**config.mk**
```make
export PLATFORM = asap7
export DESIGN_NAME = div_iter_ctrl
export DESIGN_NICKNAME = d
export VERILOG_FILES = /design/src/rtl/div_iter_ctrl.sv
export SDC_FILE = /design/constraint.sdc
export NUM_CORES = 1
export LEC_CHECK = 0
export BUFFER_PORTS_ARGS = -buffer_cell BUFx2_ASAP7_75t_R
export CAP_MARGIN = 30
export CORE_MARGIN = 3
export CORE_UTILIZATION = 64
export CORNER = BC
export DETAILED_ROUTE_END_ITERATION = 6
export PLACE_DENSITY = 0.86
export SLEW_MARGIN = 20
export SYNTH_ARGS = -nofsm -noshare
export SYNTH_HDL_FRONTEND = slang
export SYNTH_SLANG_ARGS = --single-unit
```
**constraint.sdc**
```tcl
# times in ps, capacitances in fF
create_clock -name clk -period 1220 [get_ports clk]
set_input_delay 61 -clock clk [delete_from_list [all_inputs] [get_ports clk]]
set_output_delay 61 -clock clk [all_outputs]
set_load 1 [all_outputs]
```
**src/rtl/div_iter_ctrl.sv**
```systemverilog
// Iterative restoring divider sequencer: one trial subtraction per cycle on a shared
// (DATA_LEN+1)-bit adder, then a sign fix-up cycle that reuses the adder for negation.
module div_iter_ctrl #(
  parameter int DATA_LEN = 32
) (
  input  logic                clk,
  input  logic                rst,
  input  logic                flush,
  input  logic                div_valid,
  output logic                div_ready,
  input  logic                div_signed,
  input  logic [DATA_LEN-1:0] dividend,
  input  logic [DATA_LEN-1:0] divisor,
  output logic                out_valid,
  input  logic                out_ready,
  output logic [DATA_LEN-1:0] quotient,
  output logic [DATA_LEN-1:0] remainder
);

  localparam int CW = $clog2(DATA_LEN);

  typedef enum logic [1:0] {IDLE, CALC, FIXUP, DONE} state_t;

  state_t              state, state_nxt;
  logic [CW-1:0]       cnt;
  logic                sign_a, sign_b, op_signed;
  logic [DATA_LEN-1:0] a_sh, b_mag, q;
  logic [DATA_LEN:0]   r_part;

  logic                accept, a_neg, b_neg, div_zero, ovf;
  logic [DATA_LEN-1:0] abs_a, abs_b, rem_neg;
  logic [DATA_LEN:0]   add_a, add_b, sum;

  function automatic logic [DATA_LEN:0] add_with_cin(input logic [DATA_LEN:0] a,
                                                     input logic [DATA_LEN:0] b,
                                                     input logic              sub);
    return a + (sub ? ~b : b) + {{DATA_LEN{1'b0}}, sub};
  endfunction

  assign accept   = (state == IDLE) && div_valid && !flush;
  assign a_neg    = div_signed && dividend[DATA_LEN-1];
  assign b_neg    = div_signed && divisor[DATA_LEN-1];
  // |MIN| is 2^(DATA_LEN-1), which is exact when read back as unsigned
  assign abs_a    = a_neg ? -dividend : dividend;
  assign abs_b    = b_neg ? -divisor : divisor;
  assign div_zero = (divisor == '0);
  assign ovf      = div_signed && (dividend == {1'b1, {(DATA_LEN-1){1'b0}}}) && (divisor == '1);

  // Shared adder: trial subtract in CALC, 0 - q negation in FIXUP
  always_comb begin
    add_a = {r_part[DATA_LEN-1:0], a_sh[DATA_LEN-1]};
    add_b = {1'b0, b_mag};
    if (state == FIXUP) begin
      add_a = '0;
      add_b = {1'b0, q};
    end
  end

  assign sum     = add_with_cin(add_a, add_b, 1'b1);
  // Remainder negation is needed in the same fix-up cycle as the quotient's
  assign rem_neg = -r_part[DATA_LEN-1:0];

  always_comb begin
    state_nxt = state;
    case (state)
      IDLE:    if (accept) state_nxt = (div_zero || ovf) ? DONE : CALC;
      CALC:    if (cnt == CW'(DATA_LEN-1)) state_nxt = FIXUP;
      FIXUP:   state_nxt = DONE;
      DONE:    if (out_ready) state_nxt = IDLE;
      default: state_nxt = IDLE;
    endcase
    if (flush) state_nxt = IDLE;
  end

  assign div_ready = (state == IDLE);
  assign out_valid = (state == DONE);

  always_ff @(posedge clk or posedge rst) begin
    if (rst) state <= IDLE;
    else     state <= state_nxt;
  end

  always_ff @(posedge clk or posedge rst) begin
    if (rst) begin
      cnt       <= '0;
      sign_a    <= 1'b0;
      sign_b    <= 1'b0;
      op_signed <= 1'b0;
      a_sh      <= '0;
      b_mag     <= '0;
      q         <= '0;
      r_part    <= '0;
      quotient  <= '0;
      remainder <= '0;
    end else if (!flush) begin
      case (state)
        IDLE: if (accept) begin
          sign_a    <= a_neg;
          sign_b    <= b_neg;
          op_signed <= div_signed;
          a_sh      <= abs_a;
          b_mag     <= abs_b;
          r_part    <= '0;
          q         <= '0;
          cnt       <= '0;
          if (div_zero) begin
            quotient  <= '1;
            remainder <= dividend;
          end else if (ovf) begin
            quotient  <= dividend;
            remainder <= '0;
          end
        end
        CALC: begin
          a_sh <= a_sh << 1;
          cnt  <= cnt + 1'b1;
          if (!sum[DATA_LEN]) begin
            r_part <= sum;
            q      <= {q[DATA_LEN-2:0], 1'b1};
          end else begin
            r_part <= add_a;
            q      <= {q[DATA_LEN-2:0], 1'b0};
          end
        end
        FIXUP: begin
          quotient  <= (op_signed && (sign_a != sign_b)) ? sum[DATA_LEN-1:0] : q;
          remainder <= (op_signed && sign_a) ? rem_neg : r_part[DATA_LEN-1:0];
        end
        default: ;
      endcase
    end
  end

endmodule

```
# Yosys cells after proc, flatten, opt, wreduce, memory -nomap -nowiden
# Index checks and enable logic that the tools add are counted.
# Widths: inputs -> output; s select.
# word_totals
out_inout_bits	66
input_bits	70
register_bits	202
wordCells	79
# classes
addsub	6
n_reduce_logical	18
n_mux	30
n_eq_ne	12
bitwise	2
# op_table
op	count
$mux 32	15
$pmux 32 s2	5
$neg 32->32	3
$eq 32x32->1 const B	2
$add 33x1->33 const B	1
$add 33x33->33	1
$mux 33	1
$not 33->33	1
$logic_not 32->1	1
$mux 2	5
$pmux 5 s2	1
$reduce_and 3->1	3
$logic_and 1x1->1	8
$pmux 2 s4	1
$ne 3x2->1 const B	2
$add 5x1->5 const B	1
$eq 5x5->1 const B	1
$mux 5	1
$eq 2x2->1 const B	2
$reduce_and 4->1	1
$reduce_bool 2->1	2
$ne 3x1->1 const B	1
$ne 3x3->1 const B	1
$eq 2x1->1 const B	1
7 further kinds	7

# Longest topological paths before layout
# logic_depth
ltp_word	8
depth_mapped	12
ltp_nobuf	10

# Worst setup path before layout
# OpenSTA, ideal clock, no wires.
# synth_timing
kind	input to register
start	input divisor[4]
end	register remainder[31]
arrival_time_ps	355.6
n_path_buf	1
cell_stages	10
path_slack_ps	849.6
setup_time_ps	14.8
t_required_ps	1205.2
cell_sequence	OR5x1 OR4x1 OR4x1 OR4x1 OR5x2 NAND2x2 AND2x4 BUFx4f AND3x1 AO221x2
# synth_via
elab_chain_cells	4
word_cells_on_any_way	8
cone_classes	eq/ne: 2; mux: 3; reduce/logical: 3
# synth_rtl
element	line	text
from (decl)	13	input logic [DATA_LEN-1:0] divisor,
$eq 32x32->1 / $logic_not 32->1 (equally long branches)	47, 46	
$logic_and 1x1->1 / $mux 32 (equally long branches)	47, 106	
$ne 3x1->1 (no source line) / $mux 32 (equally long branches)	n/a	
$reduce_and 4->1 (no source line) / $pmux 32 s2 (equally long branches)	n/a	
to (signal assigned)	108	remainder <= dividend;
to (signal assigned)	127	remainder <= (op_signed && sign_a) ? rem_neg : r_part[DATA_LEN-1:0];
to (decl)	17	output logic [DATA_LEN-1:0] remainder
# Parallel ways exist; a longest one is shown, timed or not. The select of a mux whose other input is x is not followed.
# A chain may end at the register's enable or synchronous reset.

# Worst setup path in the final report
# layout_timing
start	register state[0]
end	register r_part[29]
# layout_via
elab_chain_cells	7
word_cells_on_any_way	15
cone_classes	add/sub: 2; eq/ne: 3; mux: 4; bitwise: 1; reduce/logical: 5
# layout_rtl
element	line	text
from (decl)	24	state_t state, state_nxt;
from (signal assigned)	80	else state <= state_nxt;
$eq 2x2->1	53	if (state == FIXUP) begin
$mux 32	53	
$not 33->33	37	return a + (sub ? ~b : b) + {{DATA_LEN{1'b0}}, sub};
$add 33x33->33	37	
$add 33x1->33	37	
$mux 32	117	if (!sum[DATA_LEN]) begin
$pmux 32 s2	96	case (state)
to (signal assigned)	118	r_part <= sum;
to (decl)	28	logic [DATA_LEN:0] r_part;
# Parallel ways exist; a longest one is shown, timed or not.

==> reports/metrics.csv <==
stage,metric,value,unit
finish,sequential cell area,76.6,µm²
yosys,Synth Flop Type,DFFASRHQNx1,
global_routing,vias in the first global route,15300,
place,routability-driven placement congestion ratio,0.655,
drt,drt via density,8.66,
setup_path,Reg-to-Reg Start,state[0]$_DFFE_PP0P_,
yosys,Synth Cell Area,224,µm²
floorplanning,Cell Rows,68,
power,sequential share of power,28.0,%
global_routing,largest net degree at the start of global routing,68,
yosys,cells after synthesis,1653,
cts,CTS HTree Levels,1,
drt,via count,18000,
yosys,Yosys reg bits,202,
drt,remaining antenna violation count,0,
worst_hold_path,hold depth,3,
setup_path,crit path max fanout,67,
yosys,leading area contributor after synthesis,DFFASRHQNx1,
yosys,Async SR Flop Fraction,100,%
power,Psw,0.000588,W
setup_path,CP arrival,646,ps
cts,CTS root buf,BUFx4,
power,P_int,0.000894,W
sta,Clock Skews,6.74,ps
power,switching share of power,39.7,%
sta,"Hold Vio Cnt, Final",0,
setup_path,number of cells on the worst reg-to-reg path,10,
yosys,Ys Warns,1,
drt,Initial DRT Pass Iterations,4,
power,leakage,138,nW
yosys,top post-synthesis cells by area,"DFFASRHQNx1, XNOR2x2, AO21x1",
floorplanning,Die Height,24.7,µm
finish,Multi-input gate area,132,µm²
run_status,status,"complete, no violations",
setup_path,"Req. time, crit path",1277,ps
worst_hold_path,"Endpoint, Worst Hold",b_mag[31]$_DFFE_PP0P_,
drt,M2 Wirelength,1.89,mm
cts,clock-pin slew on the worst setup and hold paths,13,ps
yosys,count of different cell masters after synthesis,44,
sta,pin slew with the least headroom to its limit,233,ps
place,Port Buffer Count,135,
sta,relative slew slack,27.3,%
worst_hold_path,HP Class,in -> reg,
floorplanning,Initial Utilization,65.5,%
sta,Tmin final,589,ps
global_routing,first-pass GRT wire length,8.82,mm
finish,Layout area overhead,10.5,%
cts,clk sinks,202,
global_routing,gr usage total,11.1,%
cts,Worst-Skew Late Latency,74,ps
drt,First DRT Iteration DRCs,671,
drt,M4 wire len,1.06,mm
drt,number of remaining DRC errors,0,
yosys,Synth top area share,34.2,%
cts,clock buffer count from CTS,24,
floorplanning,Die Area,610,µm²
setup_path,RR Endpoint,r_part[29]$_DFFE_PP0P_,
finish,share of cells above drive strength 1,35.2,%
place,HPWL Detailed,4.56,mm
sta,Tcrit/Tclk final,48.3,%
cts,post_cts resized,0,
yosys,register area share after synthesis,34.2,%
drt,Routed WL per cell,2.86,µm
power,pwr dens,5990,mW/mm²
drt,Max Used Layer,M7,
run,total of max-cap violations,0,
sta,Fin Setup TNS,0,ps
setup_path,r2r setup slk,631,ps
floorplanning,Core Box Area,342,µm²
finish,fillers,1691,
floorplanning,DIE WIDTH,24.7,µm
sta,f_max,1700,MHz
sta,RSZ-0062 raised after global routing,no,
finish,Final Core Density,72.3,%
power,VDD IR max,0.00178,V
cts,clk buf depth,3,
finish,Final #Nets,1993,
drt,routed length on M3,2.80,mm
sta,# setup viols final,0,
yosys,Mean Syn Cell Area,0.135,µm²
power,Clock Power Share,15.5,%
setup_path,startpoint types,flip-flop,
worst_hold_path,worst hold start,divisor[31],
power,Gate power share,56.6,%
setup_path,Setup crit end kind,flip-flop,
global_routing,gr ovfl total,0,
sta,Max Slew Vio Count,0,
cts,CTS tree,built,
finish,diode count,0,
drt,drt total wl,5.93,mm
floorplanning,IO Count,136,
setup_path,Crit Path Class,reg -> reg,
-- metrics by stage --
step	setup WS (ps)	total power [W]	instances	cell area [µm²]	hold slack (ps)
2_1_floorplan	777	0.00111	1854	233	36.2
4_1_cts	658	0.00147	2075	247	3.42
3_5_place_dp	665	0.00125	2031	241	38.3
5_1_grt	626	0.00152	2075	247	2.25
3_3_place_gp	672	0.00123	2027	239	37.6
6_report	631	0.00148	2075	247	6.85
-- per-layer routing --
layer  up-vias  GRT usage (%)
M4         145           4.02
M7           -              0
M6           2              0
M1        6264              -
M5           2           2.23
M2        9718           25.6
M3        1838           22.0
-- worst max-delay path, cell delays in order (launching register included) --
cell	delay, ps
DFFASRHQNx1	122
BUFx3	50
AND2x2	89
AOI221x1	59
OR3x1	33
OA211x2	29
OA21x2	18
AO211x2	19
XNOR2x2	41
AND2x2	35
AO222x2	25
-- timing repair --
item | CTS | global route
setup buffers | 0 | 0
hold endpoints to repair | 19 | 0
hold buffers | 2 | 0
-- cells in the mapped netlist, types with 2 or more instances --
cell and n:
DFFASRHQNx1 202, INVx1 172, AO21x1 137, OA21x2 117
BUFx2 101, NAND2x1 95, OR3x1 94, XNOR2x2 89
AND3x1 82, OA211x2 80, AND2x2 76, AO221x1 69
XOR2x2 56, AOI21x1 31, AO22x1 27, NOR2x1 26
OR2x2 22, AOI22x1 20, AND4x1 17, AO32x1 17
OR4x1 17, OA22x2 14, OAI21x1 11, OAI22x1 11
AND5x1 10, AO31x2 8, AOI211x1 8, MAJx2 7
AO222x2 6, BUFx3 4, NOR3x1 4, OR5x1 4
AOI221x1 3, NAND2x2 3, AND2x4 2, AO211x2 2
AO221x2 2
-- layout by cell type (no fill, tap or decap), types with 4 or more instances in the layout --
master	n
AND2x2	76
AND3x1	82
AND4x1	17
AND5x1	10
AO21x1	137
AO221x1	69
AO222x2	6
AO22x1	27
AO31x2	8
AO32x1	17
AOI211x1	8
AOI21x1	31
AOI22x1	20
BUFx12	4
BUFx16f	4
BUFx2	141
BUFx3	8
BUFx8	28
DFFASRHQNx1	202
INVx1	171
INVx3	4
MAJx2	7
NAND2x1	95
NOR2x1	26
NOR3x1	4
OA211x2	80
OA21x2	117
OA22x2	14
OAI21x1	11
OAI22x1	11
OR2x2	22
OR3x1	93
OR4x1	17
OR5x1	4
TIEHIx1	202
XNOR2x2	89
XOR2x2	56
-- registers in the layout, indices dropped and copies added, names as in the netlist, 2 cells and up --
name / count
cnt: 5
quotient: 32
q: 32
state: 2
b_mag: 32
remainder: 32
r_part: 32
a_sh: 32
-- power by group through the flow --
stage | Sequential (W) | Combinational (W) | Clock, W
floorplan | 0.000402 | 0.000705 | 0
global placement | 0.000416 | 0.000816 | 0
detailed placement | 0.000417 | 0.000828 | 0
CTS | 0.000412 | 0.000830 | 0.000229
global route | 0.000418 | 0.000867 | 0.000237
finish | 0.000415 | 0.000838 | 0.000229
-- final cells by class --
type / count / area share, %
clock buffer: 39 / 2.60
timing repair buffer: 150 / 4.90
multi-input combinational: 1170 / 53.2
tap: 136 / 1.60
inverter: 173 / 3.08
tie: 202 / 3.57
clock inverter: 3 / 0.0884
sequential: 202 / 31.0
-- how the worst max path moves through the flow --
stage / start / end / slack (ps) / cells after the start
after global placement: state[0]$_DFFE_PP0P_ / r_part[30]$_DFFE_PP0P_ / 672 / 10
final: state[0]$_DFFE_PP0P_ / r_part[29]$_DFFE_PP0P_ / 631 / 10
after detailed placement: state[0]$_DFFE_PP0P_ / r_part[21]$_DFFE_PP0P_ / 665 / 10
after CTS: state[0]$_DFFE_PP0P_ / r_part[30]$_DFFE_PP0P_ / 658 / 10
after global routing: state[0]$_DFFE_PP0P_ / r_part[29]$_DFFE_PP0P_ / 626 / 10
after floorplan: rst / a_sh[0]$_DFFE_PP0P_ / 777 / 1
-- cell families (layout without fill, tap and decap cells) --
group,count (synthesis),after routing,synth area share [%]
fa+ha+maj,7,7,0.410
simple gates,454,454,18.4
xor+xnor,145,145,10.4
buf+inv,280,365,7.00
other cells,1,202,0.0195
flops,202,202,34.2
compound gates,564,564,29.5
Power figures use the tool's default switching activity.
